## src/rtl/branch_redirect_controller.sv

```systemverilog
// Sequences a taken-branch/jump redirect: latches the target, steers the PC mux,
// holds the PC load while fetch is busy and squashes wrong-path instructions.
module branch_redirect_controller #(
   parameter int PC_WIDTH     = 32,
   parameter int FLUSH_CYCLES = 1
) (
   input  logic                CLK,
   input  logic                RESET,
   input  logic                redirect_req,
   input  logic [PC_WIDTH-1:0] redirect_pc,
   input  logic                fetch_busy,
   input  logic                stall_in,
   output logic                pc_write,
   output logic                pc_mux_sel,
   output logic [PC_WIDTH-1:0] pc_target,
   output logic                flush_if_id,
   output logic                flush_id_ex,
   output logic                redirect_busy,
   output logic [15:0]         redirect_count
);

   // state      | meaning
   // S_IDLE     | sequential fetch; a redirect_req is accepted here only
   // S_REDIRECT | PC mux on target, both flushes high, waits out fetch_busy
   // S_FLUSH    | extra IF/ID flush cycles after the PC has taken the target
   typedef enum logic [1:0] {
      S_IDLE     = 2'd0,
      S_REDIRECT = 2'd1,
      S_FLUSH    = 2'd2
   } state_t;

   localparam logic [2:0] FLUSH_LOAD = (FLUSH_CYCLES == 0) ? 3'd0 : 3'(FLUSH_CYCLES - 1);

   state_t     state, state_nxt;
   logic [2:0] flush_cnt;
   logic       accept;
   logic       pc_write_raw;

   always_comb begin
      state_nxt     = state;
      accept        = 1'b0;
      pc_write_raw  = 1'b0;
      pc_mux_sel    = 1'b0;
      flush_if_id   = 1'b0;
      flush_id_ex   = 1'b0;
      redirect_busy = 1'b0;
      case (state)
         S_IDLE: begin
            pc_write_raw = ~stall_in & ~fetch_busy;
            if (redirect_req) begin
               accept    = 1'b1;
               state_nxt = S_REDIRECT;
            end
         end
         S_REDIRECT: begin
            // the redirect overrides a load-use stall
            pc_write_raw  = ~fetch_busy;
            pc_mux_sel    = 1'b1;
            flush_if_id   = 1'b1;
            flush_id_ex   = 1'b1;
            redirect_busy = 1'b1;
            if (!fetch_busy)
               state_nxt = (FLUSH_CYCLES == 0) ? S_IDLE : S_FLUSH;
         end
         S_FLUSH: begin
            pc_write_raw  = ~stall_in & ~fetch_busy;
            flush_if_id   = 1'b1;
            redirect_busy = 1'b1;
            if (flush_cnt == 3'd0)
               state_nxt = S_IDLE;
         end
         default: state_nxt = S_IDLE;
      endcase
   end

   // keep the PC frozen while reset is held, even in IDLE
   assign pc_write = RESET & pc_write_raw;

   always_ff @(posedge CLK or negedge RESET) begin
      if (!RESET) begin
         state          <= S_IDLE;
         flush_cnt      <= 3'd0;
         pc_target      <= '0;
         redirect_count <= 16'd0;
      end else begin
         state <= state_nxt;
         if (accept) begin
            pc_target <= redirect_pc;
            if (redirect_count != 16'hFFFF)
               redirect_count <= redirect_count + 16'd1;
         end
         if (state == S_REDIRECT && !fetch_busy)
            flush_cnt <= FLUSH_LOAD;
         else if (state == S_FLUSH && flush_cnt != 3'd0)
            flush_cnt <= flush_cnt - 3'd1;
      end
   end

endmodule
```

## config.mk

```make
export PLATFORM = asap7
export DESIGN_NAME = branch_redirect_controller
export DESIGN_NICKNAME = d
export VERILOG_FILES = /design/src/rtl/branch_redirect_controller.sv
export SDC_FILE = /design/constraint.sdc
export NUM_CORES = 1
export LEC_CHECK = 0
export ABC_CLOCK_PERIOD_IN_PS = 670
export BUFFER_PORTS_ARGS = -buffer_cell BUFx3_ASAP7_75t_R
export CORE_ASPECT_RATIO = 0.6
export CORE_MARGIN = 1.5
export CORE_UTILIZATION = 44
export CORNER = TC
export DETAILED_ROUTE_END_ITERATION = 12
export PLACE_DENSITY_LB_ADDON = 0.3
export SYNTH_ARGS = -nofsm -noshare
export SYNTH_HDL_FRONTEND = slang
export SYNTH_SLANG_ARGS = --single-unit
```

## constraint.sdc

```tcl
# times in ps, capacitances in fF
create_clock -name CLK -period 670 [get_ports CLK]
set_clock_uncertainty 15 [all_clocks]
set_input_delay 33.5 -clock CLK [delete_from_list [all_inputs] [get_ports CLK]]
set_output_delay 33.5 -clock CLK [all_outputs]
set_load 0.5 [all_outputs]
```

## Word-level counts from Yosys, hierarchy flattened

Index checks and enable logic that the tools add are counted.

| operators by class | value |
|---|---|
| reductions and logical operators | 11 |
| equality and inequality tests | 6 |
| bitwise logic cells | 4 |
| muxes and demuxes | 11 |
| add/subtract/negate cells | 2 |

Operator list:

| cell | count |
|---|---|
| adder 16 x 1 -> 16 bit (second input constant) | 1 |
| != test 16 bit (second input constant) | 1 |
| two-way mux 2 bit | 3 |
| two-way mux 3 bit | 2 |
| != test 2 bit (second input constant) | 3 |
| case mux 2 bit (3 select lines) | 1 |
| two-way mux 1 bit | 4 |
| OR reduction 2 bit | 2 |
| zero test 3 bit | 1 |
| AND reduction 3 bit | 1 |
| nonzero test 3 bit | 1 |
| subtractor 3 x 1 -> 3 bit (second input constant) | 1 |
| bitwise AND 1 bit | 2 |
| == test 2 x 1 -> 1 bit (second input constant) | 1 |
| == test 2 bit (second input constant) | 1 |
| logical AND 1 bit | 2 |
| zero test 2 bit | 1 |
| inverter 1 bit | 2 |
| case mux 1 bit (2 select lines) | 1 |
| AND reduction 2 bit | 1 |
| nonzero test 2 bit | 1 |
| zero test 1 bit | 1 |

| storage, ports and cells | value |
|---|---|
| logic and storage cells | 38 |
| output and inout bits | 53 |
| input bits | 37 |
| bits in registers | 53 |

## Depth between registers and ports, before layout

Gate-level depths: netlist (run 1).

| depth | value |
|---|---|
| word-level depth | 4 |
| depth in mapped cells | 6 |
| mapped depth without buffers | 4 |

## Worst setup path before layout (run 1)

OpenSTA, ideal clock, no wires.

| timing path | value |
|---|---|
| kind | reg-to-reg |
| from | reg redirect_count[4] |
| to | reg redirect_count[1] |
| buffers on the path | 0 |
| period minus slack after synthesis | 263.7 ps |
| slack | 406.3 ps |
| arrival time | 220.4 ps |
| setup time | 28.3 ps |
| stages on the path, launching flop included | 5 |
| required time | 626.7 ps |
| cells stage by stage | DFFASRHQNx1 -> OR4x2 -> OR4x1 -> AND3x2 -> XNOR2x1 |

| between the ends | value |
|---|---|
| word-level cells in the longest chain between the ends | 2 |

RTL lines:

| item | line | source |
|---|---|---|
| start: declaration | 19 | `output logic [15:0] redirect_count` |
| start signal: assignment | 90 | `redirect_count <= redirect_count + 16'd1;` |
| != test 16 bit | 89 | `if (redirect_count != 16'hFFFF)` |
| AND reduction 2 bit (no line) | - |  |

No other way between the ends.
A chain may end at the register's enable or synchronous reset.

## Worst setup path after layout (run 1)

| timing path | value |
|---|---|
| from | reg state[0] |
| to | reg redirect_count[13] |

| between the ends | value |
|---|---|
| word-level cells in the longest chain between the ends | 3 |

RTL lines:

| item | line | source |
|---|---|---|
| start: declaration | 34 | `state_t state, state_nxt;` |
| start signal: assignment | 86 | `state <= state_nxt;` |
| zero test 2 bit | 47 | `case (state)` |
| two-way mux 1 bit | 47 |  |
| AND reduction 2 bit (no line) | - |  |

No other way between the ends.

==> flow_summary.toml, run 1 <==
[critical_path]
cp_data_required_time_ps = 696
crit_slowest_cell = "DFFASRHQNx1"
path_cells = "NAND3x2 > OR2x2 > OR5x1 > XNOR2x1"
cp_slowest_stage_delay_ps = 102
path_class = "flip-flop to flip-flop"
path_buf_inv = 0
endpoint_kind = "flip-flop"
crit_family = "simple AND/OR/NAND/NOR gates"
critPathLaunchType = "flip-flop"
arrival_ps = 373
worst-path-max-fanout = 35

[final_layout]
regArea_um2 = 20.1
instances_no_fill = 479
n_antenna_cell = 0
fin_util_pct = 64.3
drive_gt1_share_pct = 43.4
multi_input_area_um2 = 13.6
area_delta_synth_final_pct = 37.9
fin_area_um2 = 51.3
nets = 465
num-fill-cells = 442

[grt]
grt_pass1_vias = 2739
grt_pass1_wl_um = 1360
grt_use_total_pct = 6.96
grt_max_degree = 54
gr-total-overflow = 0

[routing]
ant_nets = 0
drt-wirelength-per-cell_um = 1.73
firstDrtPassIters = 3
wl_um = 829
dr.first_iter.drc_count = 66
num_vias = 2834
detail_route.vias_per_cell = 5.92
drc = 0

[clock_tree]
cts_max_path_buffers = 2
cts_buffers = 5
cts_tree = "done"
clk_latency_ps = 59
root_buffer = "BUFx4"
clock_tree.htree_level_count = 2
cts.sinks = 53
path_clk_slew_ps = 29
cts_setup_buffers = 0
cts_hold_buf = 37
cts_resized = 0

[sta]
setup_violations = 0
setup_tns_ps = 0
hold_viol = 0
worstMarginPinSlew_ps = 185
period_minus_slack_ps = 346
max_slew_margin_pct = 42.3
finalMaxSlewViolations = 0
period_share_pct = 51.7
max_freq_ghz = 2.89
rsz0062_at_grt = "false"

[power_and_ir_drop]
power_leakage_uw = 0.0383
p_per_area_nw_per_um2 = 6310
vdd_drop_max_v = 0.00170

[synthesis]
synth-main-ff-cell = "DFFASRHQNx1"
yosysTopAreaCell = "DFFASRHQNx1"
synth_area_per_cell_um2 = 0.146
synthTopCellsByArea = "DFFASRHQNx1 (54%), AO21x1 (8.9%), AND2x2 (8.7%)"
yosysMostFrequentCell = "INVx1"
async_flop_share_pct = 100
synth-seq-cells = 53
yosys_warnings = 1
synth_commonest_cells = "INVx1 (57), DFFASRHQNx1 (53), AO21x1 (38)"
synth_top_area_share_pct = 54.0
synth_seq_area_share_pct = 54.0
syn_inst = 254
syn_area_um2 = 37.2
synth_cell_types = 29

[run]
max_cap_viol_count = 0

[outcome]
status = "complete, no violations"

[floorplan]
die_w_um = 14.9
row_count = 25
start_util_pct = 46.6
ios = 90
die_h_um = 10.1
coreArea_um2 = 79.8
fp.dieArea_um2 = 151

[placement]
dp_hpwl_um = 617
gp_congestion = 0.539
dp.cells = 434
dpl-instance-area_um2 = 47.8
io_buffer_count = 89

[hold_path]
hp-class = "input port to async pin"
## registers in the layout, summed over array words and instances (netlist names)
signal and count:
state 2, pc_target 32, redirect_count 16, flush_cnt 3
## power breakdown
group          switching, uW  leakage, uW  internal (uW)
logic                   55.9       0.0283           78.6
clock network           29.9      0.00101           20.0
registers               17.5      0.00892            122
total                    103       0.0383            221
## cells in the final DEF (no fill, tap or decap), types with 2 or more instances in the layout
master        n
NAND2x1       3
INVx1        57
TIEHIx1      53
OR3x1         7
OR4x1        13
DFFASRHQNx1  53
AND3x1        2
OAI21x1       2
AND2x2       37
OA211x2       3
XNOR2x2       2
AOI21x1       4
BUFx4         5
XNOR2x1       8
BUFx3        89
AND3x2        2
BUFx2        37
AO21x1       38
## tightest hold or removal path: stages
cell and delay, ps:
BUFx2 13, BUFx2 16, BUFx3 50
## layout make-up
type	instances	share of cell area, %
inverter	57	4.86
clock buffer	6	1.34
timing repair buffer	126	20.4
clock inverter	2	0.313
tap	50	2.84
sequential	53	39.2
tie	53	4.52
multi-input combinational	132	26.5
## per-layer routing
layer / share of wire (%) / GRT usage (%) / wire length, um
M2: 42 / 17.1 / 345
M3: 42 / 12.3 / 345
M4: 12 / 2.86 / 99
M5: 4.7 / 1.78 / 39
M6: 0 / 0 / 0
M7: 0 / 0 / 0
## per-stage QoR
stage / power (uW) / hold slack [ps] / setup slack, ps
6_report: 324 / 2.14 / 324
5_1_grt: 338 / 5.23 / 310
4_1_cts: 327 / 6.39 / 327
3_5_place_dp: 274 / 47.9 / 328
3_3_place_gp: 273 / 48.1 / 331
2_1_floorplan: 214 / -2.66 / 406
## cells by family after synthesis
family,Yosys count,synth area share [%]
xor+xnor,11,5.05
flops,53,54.0
other cells,1,0.118
buf+inv,68,9.29
simple gates,72,19.1
compound gates,49,12.4
## worst paths after layout
| path | startpoint | end | cells after the start | slack [ps] |
|---|---|---|---|---|
| worst max-delay path | state[0]$_DFFE_PN0P_ | redirect_count[13]$_DFFE_PN0P_ | 4 | 324 |
| worst min-delay path | RESET | pc_target[8]$_DFFE_PN0P_ | 3 | 2 |
| worst max register to register | state[0]$_DFFE_PN0P_ | redirect_count[13]$_DFFE_PN0P_ | 4 | 324 |
| worst min register to register | redirect_count[2]$_DFFE_PN0P_ | redirect_count[2]$_DFFE_PN0P_ | 1 | 48 |
| max in group asynchronous | RESET | flush_cnt[0]$_DFFE_PN0P_ | 4 | 566 |
| min in group CLK | redirect_pc[22] | pc_target[22]$_DFFE_PN0P_ | 4 | 7 |
(Power assumes the default switching activity.)
==> run 2: changes to the inputs <==
--- a/config.mk
+++ b/config.mk
@@ -5,7 +5,7 @@
 export SDC_FILE = /design/constraint.sdc
 export NUM_CORES = 1
 export LEC_CHECK = 0
-export ABC_CLOCK_PERIOD_IN_PS = 670
+export ABC_CLOCK_PERIOD_IN_PS = 350
 export BUFFER_PORTS_ARGS = -buffer_cell BUFx3_ASAP7_75t_R
 export CORE_ASPECT_RATIO = 0.6
 export CORE_MARGIN = 1.5
==> constraint.sdc (replaced) <==
# times in ps, capacitances in fF
create_clock -name CLK -period 350 [get_ports CLK]
set_clock_uncertainty 15 [all_clocks]
set_input_delay 17.5 -clock CLK [delete_from_list [all_inputs] [get_ports CLK]]
set_output_delay 17.5 -clock CLK [all_outputs]
set_load 0.5 [all_outputs]
==> run 2 against run 1 <==
Via count up 7.1%; sequential cell count stayed put; setup slack worse by 250 ps; first-iteration DRC count shrank 6.1%; final cell count up 7.9%; total power increased by 93%; count of clock-buffer cells in the layout grew 2; critical path depth is the same; highest routed layer unchanged; non-clock buffer count is 38 higher; register-to-register slack lost 250 ps; combinational power rose by 100%.
==> flow_summary.toml, run 2 (synthesis results as in run 1) <==
[outcome]
status = "complete, no violations"

[run]
max_cap_viol_count = 0

[critical_path]
critPathLaunchType = "flip-flop"
endpoint_kind = "flip-flop"
ff2ff_path_depth = 4
path_class = "flip-flop to flip-flop"
arrival_ps = 301
reg2reg_from = "redirect_count[4]$_DFFE_PN0P_"
cp_data_required_time_ps = 375
r2r_setup_slack_ps = 74
reg2reg_to = "redirect_count[1]$_DFFE_PN0P_"
worst-path-max-fanout = 7

[floorplan]
ios = 90
die_w_um = 14.9
coreArea_um2 = 79.8
row_count = 25
start_util_pct = 46.6
fp.dieArea_um2 = 151
die_h_um = 10.1

[power_and_ir_drop]
vdd_drop_max_v = 0.00345
p_per_area_nw_per_um2 = 11600
power_leakage_uw = 0.0409

[hold_path]
hp-class = "input port to async pin"

[grt]
grt_pass1_vias = 2757
grt_pass1_wl_um = 1420
gr-total-overflow = 0
grt_use_total_pct = 7.38
grt_max_degree = 54

[final_layout]
n_antenna_cell = 0
layout_commonest_cell = "BUFx3"
reg_top3 = "pc_target: 32 flops, redirect_count: 16 flops, flush_cnt: 3 flops"
nets = 503
regMostFlops = "pc_target"
most-common-layout-cells = "BUFx3 (94), BUFx2 (73), INVx1 (57)"
area_delta_synth_final_pct = 45.2
largest_register_ffs = 32
drive_gt1_share_pct = 48.0

[routing]
dr.first_iter.drc_count = 62
firstDrtPassIters = 3
detail_route.vias_per_cell = 5.87
ant_nets = 0
drc = 0
drt-wirelength-per-cell_um = 1.72
wl_um = 887
num_vias = 3034

[placement]
dpl_worst_slack_ps = 73.7
gp_congestion = 0.534
io_buffer_count = 89
dp_hpwl_um = 610

[clock_tree]
path_clk_slew_ps = 28
cts_tree = "done"
clock_tree.htree_level_count = 2
root_buffer = "BUFx4"
clk_latency_ps = 59
cts.sinks = 53
cts_buffers = 5
cts_max_path_buffers = 2

[sta]
rsz0062_at_grt = "false"
max_slew_margin_pct = 44.1
setup_tns_ps = 0
fin_ws_ps = 73.8
period_minus_slack_ps = 276
worstMarginPinSlew_ps = 179
finalMaxSlewViolations = 0
period_share_pct = 78.9
setup_violations = 0
hold_viol = 0
max_freq_ghz = 3.62
-- run 2: changes by cell type in the layout (fill, tap and decap cells not counted) --
cell   change
INVx4      -1
BUFx3      +5
INVx3      -1
BUFx2     +36
BUFx8      -1
-- run 2: power by group --
part | total (uW) | switching, uW | internal [uW]
clock network | 87.9 | 53.4 | 34.5
registers | 262 | 28.9 | 233
logic | 276 | 117 | 159
-- run 2: per-layer routing --
metal / up-vias / global-route usage, % / wire length, um
M1: 1145 / - / -
M2: 1639 / 18.4 / 376
M4: 47 / 3.69 / 111
M5: 0 / 2.24 / 48
M6: 0 / 0 / 0
M7: - / 0 / 0
M3: 203 / 12.0 / 350
-- run 2: layout make-up --
| cell class | count | area, um2 |
|---|---|---|
| Sequential cell | 53 | 20.1 |
| Tie cell | 53 | 2.32 |
| Timing Repair Buffer | 164 | 13.3 |
| Multi-Input combinational cell | 132 | 13.6 |
| Tap cell | 50 | 1.46 |
| Clock buffer | 8 | 0.729 |
| Inverter | 57 | 2.49 |
| Fill cell | 387 | 25.8 |
-- run 2: per-stage QoR --
step                area (um2)  util [%]  instances  hold slack (ps)  total power [uW]
floorplan                 39.5         -        306            -18.7               410
global placement          48.2      60.4        439             34.3               527
detailed placement        48.2      60.4        439             34.3               530
CTS                       54.0      67.7        517             7.74               630
global route              54.0      67.7        517             6.31               653
finish                    54.0      67.7        517             7.10               626
-- run 2: worst max path at each step --
| stage | from | end | slack, ps | cells past startpoint |
|---|---|---|---|---|
| floorplan | redirect_count[4]$_DFFE_PN0P_ | redirect_count[1]$_DFFE_PN0P_ | 86 | 4 |
| global placement | redirect_count[4]$_DFFE_PN0P_ | redirect_count[0]$_DFFE_PN0P_ | 77 | 4 |
| detailed placement | redirect_count[4]$_DFFE_PN0P_ | redirect_count[10]$_DFFE_PN0P_ | 74 | 4 |
| CTS | redirect_count[4]$_DFFE_PN0P_ | redirect_count[1]$_DFFE_PN0P_ | 75 | 4 |
| global route | redirect_count[4]$_DFFE_PN0P_ | redirect_count[1]$_DFFE_PN0P_ | 68 | 4 |
| finish | redirect_count[4]$_DFFE_PN0P_ | redirect_count[1]$_DFFE_PN0P_ | 74 | 4 |
-- run 2: critical path: stages, from the launching register on --
cell         delay [ps]
DFFASRHQNx1          84
OR4x2                67
OR4x1                50
AND3x2               29
XNOR2x1              13
-- run 2: what timing repair did --
action / CTS / global route
setup buffers: 0 / 0
hold endpoints to repair: 88 / 0
gates resized for setup: 0 / 0
hold buffers: 70 / 0
==> run 3: changes to the inputs <==
--- a/config.mk
+++ b/config.mk
@@ -5,7 +5,8 @@
 export SDC_FILE = /design/constraint.sdc
 export NUM_CORES = 1
 export LEC_CHECK = 0
-export ABC_CLOCK_PERIOD_IN_PS = 350
+export ABC_AREA = 1
+export ABC_CLOCK_PERIOD_IN_PS = 280
 export BUFFER_PORTS_ARGS = -buffer_cell BUFx3_ASAP7_75t_R
 export CORE_ASPECT_RATIO = 0.6
 export CORE_MARGIN = 1.5
==> constraint.sdc (replaced) <==
# times in ps, capacitances in fF
create_clock -name CLK -period 280 [get_ports CLK]
set_clock_uncertainty 15 [all_clocks]
set_input_delay 14 -clock CLK [delete_from_list [all_inputs] [get_ports CLK]]
set_output_delay 14 -clock CLK [all_outputs]
set_load 0.5 [all_outputs]
==> run 3 against run 2 <==
Total power rose by 82%; via count rose by 13%; count of clock-buffer cells in the layout did not move; critical endpoint is now redirect_count[2]$_DFFE_PN0P_; largest cell class unchanged; highest routed layer unchanged.
==> flow_summary.toml, run 3 <==
[outcome]
status = "complete, no violations"

[critical_path]
critPathLaunchType = "flip-flop"
arrival_ps = 297
worst-path-max-fanout = 4
cp_data_required_time_ps = 306
path_class = "flip-flop to flip-flop"
endpoint_kind = "flip-flop"

[synthesis]
async_flop_share_pct = 100
synth_top_area_share_pct = 50.1
syn_area_um2 = 40.1
synth-main-ff-cell = "DFFASRHQNx1"
yosys_warnings = 1
synth_area_per_cell_um2 = 0.140
synthXorXnorAreaFrac_pct = 4.80
synth_commonest_cells = "INVx1 (55), DFFASRHQNx1 (53), AND2x2 (35), AO21x1 (35), NAND2x1 (31)"
synth_cell_types = 22
synth-seq-cells = 53
synthTopCellsByArea = "DFFASRHQNx1 (50%), AND2x2 (7.6%), AO21x1 (7.6%)"
yosysTopAreaCell = "DFFASRHQNx1"
syn_inst = 287
synth_seq_area_share_pct = 50.1
synth_compound_area_share_pct = 12.3
synth_comb_area_leader = "simple AND/OR/NAND/NOR gates"
synth-simple-area-share_pct = 24.6
yosysMostFrequentCell = "INVx1"
synthAdderAreaFrac_pct = 0

[placement]
gp_congestion = 0.564
io_buffer_count = 89
dpl_worst_slack_ps = -13.1
dp_hpwl_um = 721

[clock_tree]
cts_buffers = 5
cts_max_path_buffers = 2
path_clk_slew_ps = 28
root_buffer = "BUFx4"
clock_tree.htree_level_count = 2
cts_tree = "done"
cts.sinks = 53
clk_latency_ps = 58

[routing]
ant_nets = 0
num_vias = 3432
wl_m3_um = 439
drt-wirelength-per-cell_um = 1.69
dr.first_iter.drc_count = 94
firstDrtPassIters = 5
detail_route.vias_per_cell = 5.71
highest_layer = "M5"
m2Wirelength_um = 418
dr_wl_m4_um = 115
drc = 0
wl_um = 1020

[grt]
grt_max_degree = 54
grt_pass1_vias = 3255
gr-total-overflow = 0
grt_pass1_wl_um = 1630
grt_use_total_pct = 7.94

[sta]
hold_viol = 0
worstMarginPinSlew_ps = 183
setup_violations = 0
max_slew_margin_pct = 42.9
rsz0062_at_grt = "false"
period_minus_slack_ps = 272
finalMaxSlewViolations = 0
period_share_pct = 97.0
max_freq_ghz = 3.68
fin_ws_ps = 8.45

[floorplan]
coreArea_um2 = 86.4
ios = 90
die_h_um = 10.4
die_w_um = 15.3
fp.dieArea_um2 = 159
row_count = 26
start_util_pct = 46.4

[final_layout]
most-common-layout-cells = "BUFx3 (106), BUFx2 (103), INVx1 (54)"
largest_register_ffs = 32
area_delta_synth_final_pct = 53.2
regMostFlops = "pc_target"
reg_top3 = "pc_target: 32 flops, redirect_count: 16 flops, flush_cnt: 3 flops"
drive_gt1_share_pct = 51.4
n_antenna_cell = 0
layout_commonest_cell = "BUFx3"
nets = 585

[hold_path]
hp-class = "input port to async pin"

[power_and_ir_drop]
vdd_drop_max_v = 0.00572
fin_total_pwr_uw = 1140
power_leakage_uw = 0.0482
p_per_area_nw_per_um2 = 18600

[run]
max_cap_viol_count = 0
-- run 3: report_power, final --
group | total (uW) | internal (uW) | switching [uW]
Sequential | 386 | 336 | 49.8
Combinational | 622 | 349 | 274
Clock | 134 | 65.9 | 68.1
Total | 1140 | 751 | 392
-- run 3: worst max-delay path, cell delays in order (launching register included) --
cell and delay (ps):
DFFASRHQNx1 75, NOR2x1 24, NAND2x1 23, NOR2x1 27, AOI21x1 35, BUFx3 30, NAND2x1 11, AOI21x1 14
-- run 3: stage by stage --
step / cell area (um2) / setup TNS [ps] / instances / hold slack [ps] / utilization (%)
floorplan: 42.4 / 0 / 339 / -22.2 / -
global placement: 52.2 / -22.4 / 482 / 22.2 / 60.3
detailed placement: 52.2 / -55.4 / 482 / 22.4 / 60.3
CTS: 60.9 / 0 / 595 / -3.29 / 70.4
global route: 61.4 / 0 / 601 / 4.67 / 71.1
finish: 61.4 / 0 / 601 / 1.23 / 71.1
-- run 3: what timing repair did --
| action | in CTS | in global routing |
|---|---|---|
| gates cloned | 0 | 0 |
| setup buffers | 4 | 5 |
| hold buffers | 101 | 1 |
| hold endpoints to repair | 90 | 1 |
| resized for setup | 0 | 2 |
| pin swaps | 1 | 3 |
| setup endpoints to repair | 6 | 12 |
-- run 3: metal layers --
layer / up-vias / GRT usage (%)
M4: 47 / 3.37
M7: - / 0
M3: 217 / 13.9
M5: 0 / 2.22
M6: 0 / 0
M2: 1846 / 19.6
M1: 1322 / -
-- run 3: kinds of logic after synthesis --
kind of cell    count (synthesis)
buf+inv                        67
xor+xnor                       12
simple gates                  103
flops                          53
other cells                     1
compound gates                 51
-- run 3: path summary, 6_finish.rpt --
path                                                start                        endpoint  slack (ps)  cells after the start
max                        redirect_count[13]$_DFFE_PN0P_   redirect_count[2]$_DFFE_PN0P_           8                      7
min                                                 RESET        pc_target[1]$_DFFE_PN0P_           1                      4
max reg2reg                redirect_count[13]$_DFFE_PN0P_   redirect_count[2]$_DFFE_PN0P_           8                      7
min reg2reg                redirect_count[15]$_DFFE_PN0P_  redirect_count[15]$_DFFE_PN0P_          45                      1
max in group asynchronous                           RESET       pc_target[18]$_DFFE_PN0P_         194                      4
min in group CLK                          redirect_pc[22]       pc_target[22]$_DFFE_PN0P_           6                      5
-- run 3: final cells by class --
type                       count  area [um2]
multi-input combinational    166        16.8
tap                           52        1.52
timing repair buffer         210        17.0
tie                           53        2.32
sequential                    53        20.1
inverter                      59        2.70
clock buffer                   8       0.991
fill                         429        25.0
